<file path="src/rtl/id_ex_stage.sv">
// ID/EX pipeline register for the 5-stage MIPS core. It also detects load-use hazards,
// injects bubbles on a stall or a branch flush, and keeps saturating debug event counters.
module id_ex_stage #(
  parameter int unsigned DW = 32,
  parameter int unsigned CW = 16
) (
  input  logic          clk,
  input  logic          rst_n,
  input  logic          hold,
  input  logic          flush,
  input  logic [1:0]    id_wb,
  input  logic [2:0]    id_m,
  input  logic [3:0]    id_exe,
  input  logic [DW-1:0] id_rd1,
  input  logic [DW-1:0] id_rd2,
  input  logic [DW-1:0] id_imm,
  input  logic [DW-1:0] id_pc4,
  input  logic [4:0]    id_rs,
  input  logic [4:0]    id_rt,
  input  logic [4:0]    id_rd,
  output logic [1:0]    ex_wb,
  output logic [2:0]    ex_m,
  output logic [3:0]    ex_exe,
  output logic [DW-1:0] ex_rd1,
  output logic [DW-1:0] ex_rd2,
  output logic [DW-1:0] ex_imm,
  output logic [DW-1:0] ex_pc4,
  output logic [4:0]    ex_rs,
  output logic [4:0]    ex_rt,
  output logic [4:0]    ex_rd,
  output logic          ex_valid,
  output logic          stall,
  output logic [CW-1:0] stall_cnt,
  output logic [CW-1:0] flush_cnt
);

  logic [1:0]    ex_wb_q, ex_wb_d;
  logic [2:0]    ex_m_q, ex_m_d;
  logic [3:0]    ex_exe_q, ex_exe_d;
  logic [DW-1:0] ex_rd1_q, ex_rd1_d, ex_rd2_q, ex_rd2_d;
  logic [DW-1:0] ex_imm_q, ex_imm_d, ex_pc4_q, ex_pc4_d;
  logic [4:0]    ex_rs_q, ex_rs_d, ex_rt_q, ex_rt_d, ex_rd_q, ex_rd_d;
  logic          ex_valid_q, ex_valid_d;
  logic [CW-1:0] stall_cnt_q, stall_cnt_d, flush_cnt_q, flush_cnt_d;
  logic          rt_used, hazard;

  // Instructions that read rt as a source: R-type, store, branch.
  assign rt_used = id_exe[0] | id_m[2] | id_m[0];
  assign hazard  = ex_valid_q & ex_m_q[1] & (ex_rt_q != 5'd0) &
                   ((ex_rt_q == id_rs) | (rt_used & (ex_rt_q == id_rt)));
  assign stall   = hazard & ~flush & ~hold;

  always_comb begin
    ex_wb_d     = ex_wb_q;
    ex_m_d      = ex_m_q;
    ex_exe_d    = ex_exe_q;
    ex_rd1_d    = ex_rd1_q;
    ex_rd2_d    = ex_rd2_q;
    ex_imm_d    = ex_imm_q;
    ex_pc4_d    = ex_pc4_q;
    ex_rs_d     = ex_rs_q;
    ex_rt_d     = ex_rt_q;
    ex_rd_d     = ex_rd_q;
    ex_valid_d  = ex_valid_q;
    stall_cnt_d = stall_cnt_q;
    flush_cnt_d = flush_cnt_q;
    if (!hold) begin
      ex_rd1_d = id_rd1;
      ex_rd2_d = id_rd2;
      ex_imm_d = id_imm;
      ex_pc4_d = id_pc4;
      ex_rs_d  = id_rs;
      ex_rt_d  = id_rt;
      ex_rd_d  = id_rd;
      if (flush || hazard) begin
        // Bubble: controls forced to zero regardless of the ID control inputs.
        ex_wb_d    = '0;
        ex_m_d     = '0;
        ex_exe_d   = '0;
        ex_valid_d = 1'b0;
        if (flush) begin
          if (flush_cnt_q != '1) flush_cnt_d = flush_cnt_q + CW'(1);
        end else begin
          if (stall_cnt_q != '1) stall_cnt_d = stall_cnt_q + CW'(1);
        end
      end else begin
        ex_wb_d    = id_wb;
        ex_m_d     = id_m;
        ex_exe_d   = id_exe;
        ex_valid_d = 1'b1;
      end
    end
  end

  always_ff @(posedge clk or negedge rst_n) begin
    if (!rst_n) begin
      ex_wb_q     <= '0;
      ex_m_q      <= '0;
      ex_exe_q    <= '0;
      ex_rd1_q    <= '0;
      ex_rd2_q    <= '0;
      ex_imm_q    <= '0;
      ex_pc4_q    <= '0;
      ex_rs_q     <= '0;
      ex_rt_q     <= '0;
      ex_rd_q     <= '0;
      ex_valid_q  <= 1'b0;
      stall_cnt_q <= '0;
      flush_cnt_q <= '0;
    end else begin
      ex_wb_q     <= ex_wb_d;
      ex_m_q      <= ex_m_d;
      ex_exe_q    <= ex_exe_d;
      ex_rd1_q    <= ex_rd1_d;
      ex_rd2_q    <= ex_rd2_d;
      ex_imm_q    <= ex_imm_d;
      ex_pc4_q    <= ex_pc4_d;
      ex_rs_q     <= ex_rs_d;
      ex_rt_q     <= ex_rt_d;
      ex_rd_q     <= ex_rd_d;
      ex_valid_q  <= ex_valid_d;
      stall_cnt_q <= stall_cnt_d;
      flush_cnt_q <= flush_cnt_d;
    end
  end

  assign ex_wb     = ex_wb_q;
  assign ex_m      = ex_m_q;
  assign ex_exe    = ex_exe_q;
  assign ex_rd1    = ex_rd1_q;
  assign ex_rd2    = ex_rd2_q;
  assign ex_imm    = ex_imm_q;
  assign ex_pc4    = ex_pc4_q;
  assign ex_rs     = ex_rs_q;
  assign ex_rt     = ex_rt_q;
  assign ex_rd     = ex_rd_q;
  assign ex_valid  = ex_valid_q;
  assign stall_cnt = stall_cnt_q;
  assign flush_cnt = flush_cnt_q;

endmodule
</file>
<file path="config.mk">
export PLATFORM = asap7
export DESIGN_NAME = id_ex_stage
export DESIGN_NICKNAME = d
export VERILOG_FILES = /design/src/rtl/id_ex_stage.sv
export SDC_FILE = /design/constraint.sdc
export NUM_CORES = 1
export LEC_CHECK = 0
export BUFFER_PORTS_ARGS = -buffer_cell BUFx2_ASAP7_75t_R
export CORE_MARGIN = 1
export CORE_UTILIZATION = 46
export CORNER = BC
export CTS_BUF_LIST = BUFx16f_ASAP7_75t_R
export CTS_CLUSTER_SIZE = 30
export DETAILED_ROUTE_END_ITERATION = 7
export PLACE_DENSITY = 0.87
export REMOVE_ABC_BUFFERS = 1
export SYNTH_ARGS = -nofsm -noshare
export SYNTH_HDL_FRONTEND = slang
export SYNTH_SLANG_ARGS = --single-unit
</file>
<file path="constraint.sdc">
# times in ps, capacitances in fF
create_clock -name clk -period 319 [get_ports clk]
set_clock_uncertainty 15 [all_clocks]
set_input_delay 95.7 -clock clk [delete_from_list [all_inputs] [get_ports clk]]
set_output_delay 95.7 -clock clk [all_outputs]
set_load 2 [all_outputs]
</file>
==> results of run 1 <==
cells in the mapped netlist, types with 7 or more instances:
| master | instances | share of area, % |
|---|---|---|
| AO21x1 | 146 | 11 |
| AND3x1 | 9 | 0.65 |
| OR3x1 | 12 | 0.87 |
| AO32x1 | 9 | 0.87 |
| DFFASRHQNx1 | 185 | 58 |
| OR4x1 | 7 | 0.59 |
| INVx1 | 194 | 7.0 |
| AND4x1 | 9 | 0.76 |
| XNOR2x2 | 21 | 2.8 |
| AND2x2 | 148 | 11 |
| BUFx2 | 36 | 2.2 |
| XOR2x2 | 10 | 1.3 |
kinds of logic (layout without fill, tap and decap cells):
logic type | after synthesis | in the layout
buffers and inverters | 230 | 580
other | 1 | 185
XOR/XNOR | 32 | 32
AO/OA/AOI/OAI | 166 | 166
flip-flops | 185 | 185
AND/OR/NAND/NOR | 210 | 210
metal layers:
metal / track usage (%) / vias to the layer above
M5: 3.84 / 0
M4: 5.36 / 201
M2: 21.5 / 4822
M6: 0 / 0
M7: 0 / -
M3: 20.2 / 745
M1: - / 3377
power breakdown:
part	internal [mW]	total [mW]	switching, mW
Combinational	0.240	0.482	0.242
Clock	0.530	0.955	0.425
Sequential	0.780	0.815	0.0352
Total	1.55	2.25	0.702
repair_timing:
item	4_1_cts	5_1_grt
endpoints found under the setup margin	1	1
gates resized for setup	8	1
setup buffers	2	0
pin swaps	6	1
final timing paths:
path | start | cells after the start | slack, ps | endpoint
max in group asynchronous | rst_n | 2 | 157 | ex_valid
setup / recovery | id_rs[0] | 6 | -0.7 | stall
setup reg to reg | ex_rt[3] | 6 | 63 | stall_cnt[1]
min in group asynchronous | rst_n | 1 | 47 | ex_rd2[21]
hold / removal | flush_cnt[15] | 1 | 25 | flush_cnt[15]
hold reg to reg | flush_cnt[15] | 1 | 25 | flush_cnt[15]
cell type report:
| type | count | area (um^2) | share of cell area [%] |
|---|---|---|---|
| flip-flops and latches | 185 | 70.1 | 42.4 |
| multi-input cells | 408 | 39.3 | 23.8 |
| repair buffers | 354 | 27.1 | 16.4 |
| inverters | 194 | 8.51 | 5.15 |
| tie cells | 185 | 8.09 | 4.90 |
| clock buffers | 17 | 5.45 | 3.30 |
| well taps | 118 | 3.44 | 2.08 |
| clock inverters | 15 | 3.31 | 2.00 |
critical path: cells and delay by family:
family | cells | cell delay, ps
xor gates and xnor gates | 1 | 22
buffers and inverters | 2 | 25
AOI/OAI and AO/OA | 1 | 16
and+or+nand+nor | 2 | 48
flip-flops by register name, indices dropped and copies added (netlist names):
| register | flops |
|---|---|
| ex_exe | 4 |
| ex_imm | 32 |
| ex_m | 3 |
| ex_pc4 | 32 |
| ex_rd | 5 |
| ex_rd1 | 32 |
| ex_rd2 | 32 |
| ex_rs | 5 |
| ex_rt | 5 |
| ex_valid | 1 |
| ex_wb | 2 |
| flush_cnt | 16 |
| stall_cnt | 16 |
per-stage QoR:
| stage | cell area [um^2] | hold slack, ps | power [mW] |
|---|---|---|---|
| final | 165 | 25.1 | 2.25 |
| after global routing | 165 | 27.2 | 2.31 |
| after CTS | 165 | 25.0 | 2.26 |
| after detailed placement | 156 | 24.1 | 1.31 |
| after global placement | 156 | 24.1 | 1.30 |
| after floorplan | 126 | 22.6 | 1.11 |
==> impl_metrics.toml, run 1 <==
[sta]
setup_slack_ps = -0.743
setup_violations = 1
relSlewSlack_pct = 0.555
drv_slew = 0
fin_crit_sh_pct = 100
finalSetupTns_ps = -0.743
max_freq_ghz = 3.13
worst_pin_slew_ps = 318
min_period_ps = 320
rsz0062_at_grt = "true"
timing.final.hold_violations = 0

[finish]
layout-drive-gt1-share_pct = 42.3
fin_cells = 1476
syn_to_final_growth_pct = 37.1
utilization_pct = 64.3
n_fill_cell = 1257
n_antenna_cell = 0
most-common-layout-cells = "BUFx2 (335), INVx1 (193), DFFASRHQNx1 (185), TIEHIx1 (185), AND2x2 (148)"
nets = 1501
final_common_cell = "BUFx2"

[worst_setup_path]
crit_arrival_ps = 209
cp-start-kind = "input pin"
crit_slowest_cell = "AND5x1"
cp_max_fo = 2
worst-setup-path-type = "input pin to output port"
critical_path_required_ps = 208
crit_chain = "BUFx4f -> XOR2x2 -> AND5x1 -> AO21x2 -> AND3x1 -> BUFx3"
endpoint_kind = "output port"
cp_slowest_stage_delay_ps = 30

[clocking]
htreeDepth = 4
cts_root_buffer = "BUFx16f"
hold_buffers = 0
clock_latency_ps = 48
cts.sinks = 185
clkTransAtPathRegs_ps = 11
clk_path_buf_depth = 2
cts_tree = "done"
cts_buffers = 17

[floorplanning]
dieArea_um2 = 331
rows = 59
initial_core_util_pct = 46.9
die_h_um = 18.2
die-width_um = 18.2
core_area_um2 = 257
ioPinCount = 342

[routing]
vias_per_cell = 6.20
m2Wirelength_um = 882
wl_m4_um = 430
first_pass_iters = 4
m3_length_um = 1330
drc = 0
dr_total_vias = 9145
final_antenna_net_count = 0
totalWireLength_um = 2830
drtIter0Drc = 269
wl_per_cell_um = 1.92
top_layer_used = "M5"

[grt]
overflow = 0
grt_use_total_pct = 10.3
grt_pass1_vias = 8869
grt_max_degree = 145
grt_first_pass_wirelength_um = 4370

[logic_synthesis]
synthAdderAreaFrac_pct = 0
netlist_instances = 824
synth-simple-area-share_pct = 15.8
post_synth.cell_area_avg_um2 = 0.146
synth_xor_area_share_pct = 4.27
syn_area_um2 = 121
synth_ff_type = "DFFASRHQNx1"
synth_comb_area_leader = "simple AND/OR/NAND/NOR gates"
ys_seq_area_share_pct = 58.2
synth_compound_area_share_pct = 12.5
ys_types = 26
synth-seq-cells = 185
async_flop_share_pct = 100
yosysWarnings = 1

[pwr]
ir_worst_vdd_v = 0.00697
p_leak_nw = 81.5
powerDensity_mw_per_mm2 = 13600

[flow_run]
drv_cap = 0

[placement]
place_ws_ps = -7.53
portBuffers = 341
place_congestion = 0.576
detailed_place_hpwl_um = 2180
placedCellCount = 1441

[status]
violations = "setup timing"
status = "finished, violations left"

[worst_hold_path]
hp-class = "flop to flop"
No activity file was read; power rests on OpenSTA's default activity.
==> run 2, diff against run 1 <==
--- a/config.mk
+++ b/config.mk
@@ -5,14 +5,15 @@
 export SDC_FILE = /design/constraint.sdc
 export NUM_CORES = 1
 export LEC_CHECK = 0
+export ABC_AREA = 1
 export BUFFER_PORTS_ARGS = -buffer_cell BUFx2_ASAP7_75t_R
 export CORE_MARGIN = 1
-export CORE_UTILIZATION = 46
+export CORE_UTILIZATION = 47
 export CORNER = BC
 export CTS_BUF_LIST = BUFx16f_ASAP7_75t_R
 export CTS_CLUSTER_SIZE = 30
 export DETAILED_ROUTE_END_ITERATION = 7
-export PLACE_DENSITY = 0.87
+export PLACE_DENSITY = 0.88
 export REMOVE_ABC_BUFFERS = 1
 export SYNTH_ARGS = -nofsm -noshare
 export SYNTH_HDL_FRONTEND = slang
==> impl_metrics.toml, run 2 <==
[status]
status = "completed"

[worst_setup_path]
timing.critical_path.mode_cell = "NOR2x2"
crit_slowest_cell = "XNOR2x2"
r2r_setup_slack_ps = 75
endpoint_kind = "output port"
worst-setup-path-type = "input pin to output port"
cp-start-kind = "input pin"
critical_path_required_ps = 208
cp_max_fo = 2
r2r_cells = 8
reg2reg_from = "stall_cnt[0]"
cp_slowest_stage_delay_ps = 23
crit_chain = "BUFx2 -> XNOR2x2 -> NOR2x2 -> NAND2x1 -> NOR2x1 -> OAI21x1 -> NOR2x2 -> BUFx6f"
crit_arrival_ps = 205
reg2reg_to = "stall_cnt[3]"

[placement]
portBuffers = 341
detailed_place_hpwl_um = 2280
placedCellCount = 1520
dpl-instance-area_um2 = 164
place_congestion = 0.575

[sta]
rsz0062_at_grt = "true"
timing.final.hold_violations = 0
fin_crit_sh_pct = 98.9
drv_slew = 0
setup_violations = 0
relSlewSlack_pct = 57.6
worst_pin_slew_ps = 136
max_freq_ghz = 3.17
min_period_ps = 316

[logic_synthesis]
ys_seq_area_share_pct = 54.8
async_flop_share_pct = 100
syn_area_um2 = 128
synth-seq-cells = 185
post_synth.cell_area_avg_um2 = 0.144
ys_types = 28
synth_ff_type = "DFFASRHQNx1"
netlist_instances = 887
synthTopCellsByCount = "INVx1 (201), DFFASRHQNx1 (185), NOR2x1 (166)"
synth_area_leaders = "DFFASRHQNx1 (55%), NOR2x1 (11%), AO21x1 (10%)"
yosysWarnings = 1
synth.most_common_cell = "INVx1"
synth_top_area_share_pct = 54.8
synth_top_cell_by_area = "DFFASRHQNx1"

[clocking]
cts_tree = "done"
hold_buffers = 0
cts.sinks = 185
clock_latency_ps = 48
clk_path_buf_depth = 2
htreeDepth = 4
clkTransAtPathRegs_ps = 12
cts_root_buffer = "BUFx16f"
cts_buffers = 17

[finish]
n_antenna_cell = 0
fin_cells = 1564
final_common_cell = "BUFx2"
layout-drive-gt1-share_pct = 32.5
multiInputGateArea_um2 = 45.9
syn_to_final_growth_pct = 35.4
stdcell_area_um2 = 173
most-common-layout-cells = "BUFx2 (339), INVx1 (200), DFFASRHQNx1 (185), TIEHIx1 (185), NOR2x1 (165)"
n_fill_cell = 1252
nets = 1587
seq_area_um2 = 70.1

[floorplanning]
ioPinCount = 342
die-width_um = 18.5
initial_core_util_pct = 48.0
core_area_um2 = 267
rows = 60
dieArea_um2 = 342
die_h_um = 18.5

[routing]
final_antenna_net_count = 0
wl_per_cell_um = 1.84
totalWireLength_um = 2880
vias_per_cell = 6.07
first_pass_iters = 4
dr_total_vias = 9495
drtIter0Drc = 293
drc = 0

[grt]
overflow = 0
grt_use_total_pct = 10.0
grt_max_degree = 58
grt_pass1_vias = 8962
grt_first_pass_wirelength_um = 4500

[worst_hold_path]
whs_path_depth = 1
hp-class = "flop to flop"
min_to = "ex_wb[0]"
hold_start = "ex_wb[0]"

[pwr]
powerDensity_mw_per_mm2 = 13800
clock_power_share_pct = 39.6
p_comb_share_pct = 23.5
power.internal_mw = 1.59
p_sw_mw = 0.793
p_leak_nw = 78.8
p_sw_share_pct = 33.3
pwr-share-seq_pct = 36.9
ir_worst_vdd_v = 0.00669

[flow_run]
drv_cap = 0
-- run 2: changes by cell type after synthesis, sizes merged, moves of 6 or more --
cell,previous run,this run
XNOR2,22,10
OR3,12,0
OAI22,0,9
OAI21,5,33
NAND2,4,34
INV,194,206
NOR2,6,172
OR5,7,0
AND2,148,8
AO32,9,0
AND4,9,3
XOR2,10,22
OR4,9,1
-- run 2: area by class of cell --
cell class,count,area share [%]
tie cells,185,4.67
flip-flops and latches,185,40.4
clock inverters,15,1.64
well taps,120,2.02
repair buffers,376,16.3
inverters,206,5.32
clock buffers,17,3.14
multi-input cells,460,26.4
-- run 2: worst max path at each step --
stage                  start       endpoint  slack, ps  cells past startpoint
floorplan               hold  flush_cnt[13]       -652                      7
global placement    id_rt[4]          stall          3                      8
detailed placement  id_rt[4]          stall        0.2                      8
CTS                 ex_rt[4]          stall          1                      7
global route        ex_rt[0]          stall         -2                      7
finish              id_rs[4]          stall          3                      8
-- run 2: critical path: cells and delay by family --
kind | cells | cell delay (ps)
buffers and inverters | 2 | 26
and+or+nand+nor | 4 | 42
xor gates and xnor gates | 1 | 23
AOI/OAI and AO/OA | 1 | 17
-- run 2: metal layers --
| layer | track usage [%] | wire [um] |
|---|---|---|
| M4 | 5.67 | 437 |
| M7 | 0 | 0 |
| M6 | 0 | 0 |
| M3 | 19.5 | 1350 |
| M5 | 3.52 | 178 |
| M2 | 21.0 | 920 |
-- run 2: cell families (layout without fill, tap and decap cells) --
group | Yosys count | after routing | synth area share, %
xor gates and xnor gates | 32 | 32 | 4.01
DFF | 185 | 185 | 54.8
buffers and inverters | 241 | 614 | 9.44
AOI/OAI and AO/OA | 199 | 199 | 15.0
other | 1 | 185 | 0.0342
and+or+nand+nor | 229 | 229 | 16.7
-- run 2: repair_timing --
item,in CTS,in global routing
pin swaps,2,4
hold endpoints to repair,0,0
endpoints found under the setup margin,1,1
gates resized for setup,2,1
setup buffers,6,6
-- run 2: through the flow --
stage | setup slack [ps] | hold slack, ps | TNS [ps] | power, mW | utilization, %
after CTS | 1.27 | 24.3 | 0 | 2.39 | 64.8
after global routing | -2.42 | 25.4 | -2.42 | 2.45 | 65.0
after floorplan | -652 | 21.9 | -97265 | 1.31 | -
final | 3.42 | 24.0 | 0 | 2.39 | 65.0
after global placement | 3.15 | 23.4 | 0 | 1.44 | 61.4
after detailed placement | 0.204 | 24.0 | 0 | 1.45 | 61.4
-- run 2: power groups by stage --
| stage | logic (mW) | clock network (mW) | registers, mW |
|---|---|---|---|
| after floorplan | 0.422 | 0 | 0.885 |
| after global placement | 0.547 | 0 | 0.894 |
| after detailed placement | 0.553 | 0 | 0.895 |
| after CTS | 0.558 | 0.951 | 0.882 |
| after global routing | 0.586 | 0.976 | 0.887 |
| final | 0.561 | 0.943 | 0.881 |
==> run 3, diff against run 2 <==
--- a/config.mk
+++ b/config.mk
@@ -11,9 +11,9 @@
 export CORE_UTILIZATION = 47
 export CORNER = BC
 export CTS_BUF_LIST = BUFx16f_ASAP7_75t_R
-export CTS_CLUSTER_SIZE = 30
 export DETAILED_ROUTE_END_ITERATION = 7
 export PLACE_DENSITY = 0.88
+export RECOVER_POWER = 50
 export REMOVE_ABC_BUFFERS = 1
 export SYNTH_ARGS = -nofsm -noshare
 export SYNTH_HDL_FRONTEND = slang
==> impl_metrics.toml, run 3 (synthesis results as in run 2) <==
[status]
status = "completed"

[floorplanning]
ioPinCount = 342
dieArea_um2 = 342
core_area_um2 = 267
initial_core_util_pct = 48.0
rows = 60
die_h_um = 18.5
die-width_um = 18.5

[sta]
max_freq_ghz = 3.17
drv_slew = 0
finalSetupTns_ps = 0
rsz0062_at_grt = "true"
worst_pin_slew_ps = 279
fin_crit_sh_pct = 99.0
setup_slack_ps = 3.26
min_period_ps = 316
setup_violations = 0
relSlewSlack_pct = 12.8
timing.final.hold_violations = 0

[finish]
fin_cells = 1564
n_antenna_cell = 0
final_common_cell = "BUFx2"
multiInputGateArea_um2 = 45.8
nets = 1587
n_fill_cell = 1269
most-common-layout-cells = "BUFx2 (353), INVx1 (200), DFFASRHQNx1 (185), TIEHIx1 (185), NOR2x1 (166)"
syn_to_final_growth_pct = 35.1
seq_area_um2 = 70.1
layout-drive-gt1-share_pct = 32.5

[worst_setup_path]
crit_slowest_cell = "XNOR2x2"
path_buf_inv = 2
path_delay_family = "simple AND/OR/NAND/NOR gates"
crit_chain = "BUFx2 -> XNOR2x2 -> NOR2x2 -> NAND2x1 -> NOR2x1 -> OAI21x1 -> NOR2x2 -> BUFx6f"
critical_path_required_ps = 208
r2r_setup_slack_ps = 72
worst-setup-path-type = "input pin to output port"
cp_max_fo = 2
endpoint_kind = "output port"
crit_arrival_ps = 205
cp.depth = 8
timing.critical_path.mode_cell = "NOR2x2"
cp-start-kind = "input pin"
r2r_cells = 7
cp_slowest_stage_delay_ps = 23

[clocking]
hold_buffers = 0
cts_buffers = 17
clock_latency_ps = 48
cts.sinks = 185
htreeDepth = 4
cts_root_buffer = "BUFx16f"
clk_path_buf_depth = 2
clkTransAtPathRegs_ps = 13
cts_tree = "done"

[worst_hold_path]
whs_path_depth = 1
hp-class = "flop to flop"

[grt]
grt_max_degree = 58
overflow = 0
grt_first_pass_wirelength_um = 4500
grt_pass1_vias = 8962
grt_use_total_pct = 10.0

[routing]
totalWireLength_um = 2880
drtIter0Drc = 296
drc = 0
wl_per_cell_um = 1.84
first_pass_iters = 4
final_antenna_net_count = 0
dr_total_vias = 9468
vias_per_cell = 6.05

[pwr]
p_leak_nw = 78.2
ir_worst_vdd_v = 0.00670
powerDensity_mw_per_mm2 = 13800
power.total_mw = 2.38

[placement]
place_ws_ps = 0.204
detailed_place_hpwl_um = 2280
placedCellCount = 1520
place_congestion = 0.575
portBuffers = 341

[flow_run]
drv_cap = 0
-- run 3: cell types whose count changed in the layout (fill, tap and decap cells not counted) --
cell	change
BUFx3	-10
BUFx6f	-3
NOR2x1	+1
BUFx4	-1
NOR2x2	-1
BUFx2	+14
-- run 3: metal layers --
layer | global-route usage, % | vias up | wire, um
M1 | - | 3560 | -
M2 | 21.0 | 4930 | 919
M3 | 19.5 | 782 | 1340
M4 | 5.67 | 196 | 441
M5 | 3.52 | 0 | 177
M6 | 0 | 0 | 0
M7 | 0 | - | 0
-- run 3: area by class of cell --
cell class / instances / area share [%]
Multi-Input combinational cell: 460 / 26.5
Tie cell: 185 / 4.68
Timing Repair Buffer: 376 / 16.1
Inverter: 206 / 5.34
Clock inverter: 15 / 1.64
Clock buffer: 17 / 3.15
Sequential cell: 185 / 40.5
Tap cell: 120 / 2.02
-- run 3: worst paths after layout --
check                              from            end
max                            id_rs[4]          stall
min                            ex_wb[0]       ex_wb[0]
max reg2reg                flush_cnt[1]  flush_cnt[13]
min reg2reg                    ex_wb[0]       ex_wb[0]
max in group asynchronous         rst_n     ex_pc4[11]
min in group asynchronous         rst_n  stall_cnt[14]
-- run 3: metrics by stage --
step,utilization [%],hold WS [ps],cell area (um^2)
after global routing,64.8,25.4,173
after CTS,64.8,24.3,173
final,64.8,24.0,173
after detailed placement,61.4,24.0,164
after floorplan,-,21.9,133
after global placement,61.4,23.4,164
-- run 3: repair_timing --
action	in CTS	in global routing
setup buffers	6	6
pin swaps	2	4
cloned	0	0
hold endpoints to repair	0	0
endpoints found under the setup margin	1	1
resized for setup	2	1
-- run 3: power breakdown --
group          internal, mW  leakage [nW]  switching (mW)  total [mW]
Sequential            0.795          21.2          0.0866       0.881
Clock                 0.526          6.84           0.417       0.943
Combinational         0.271          50.2           0.287       0.559
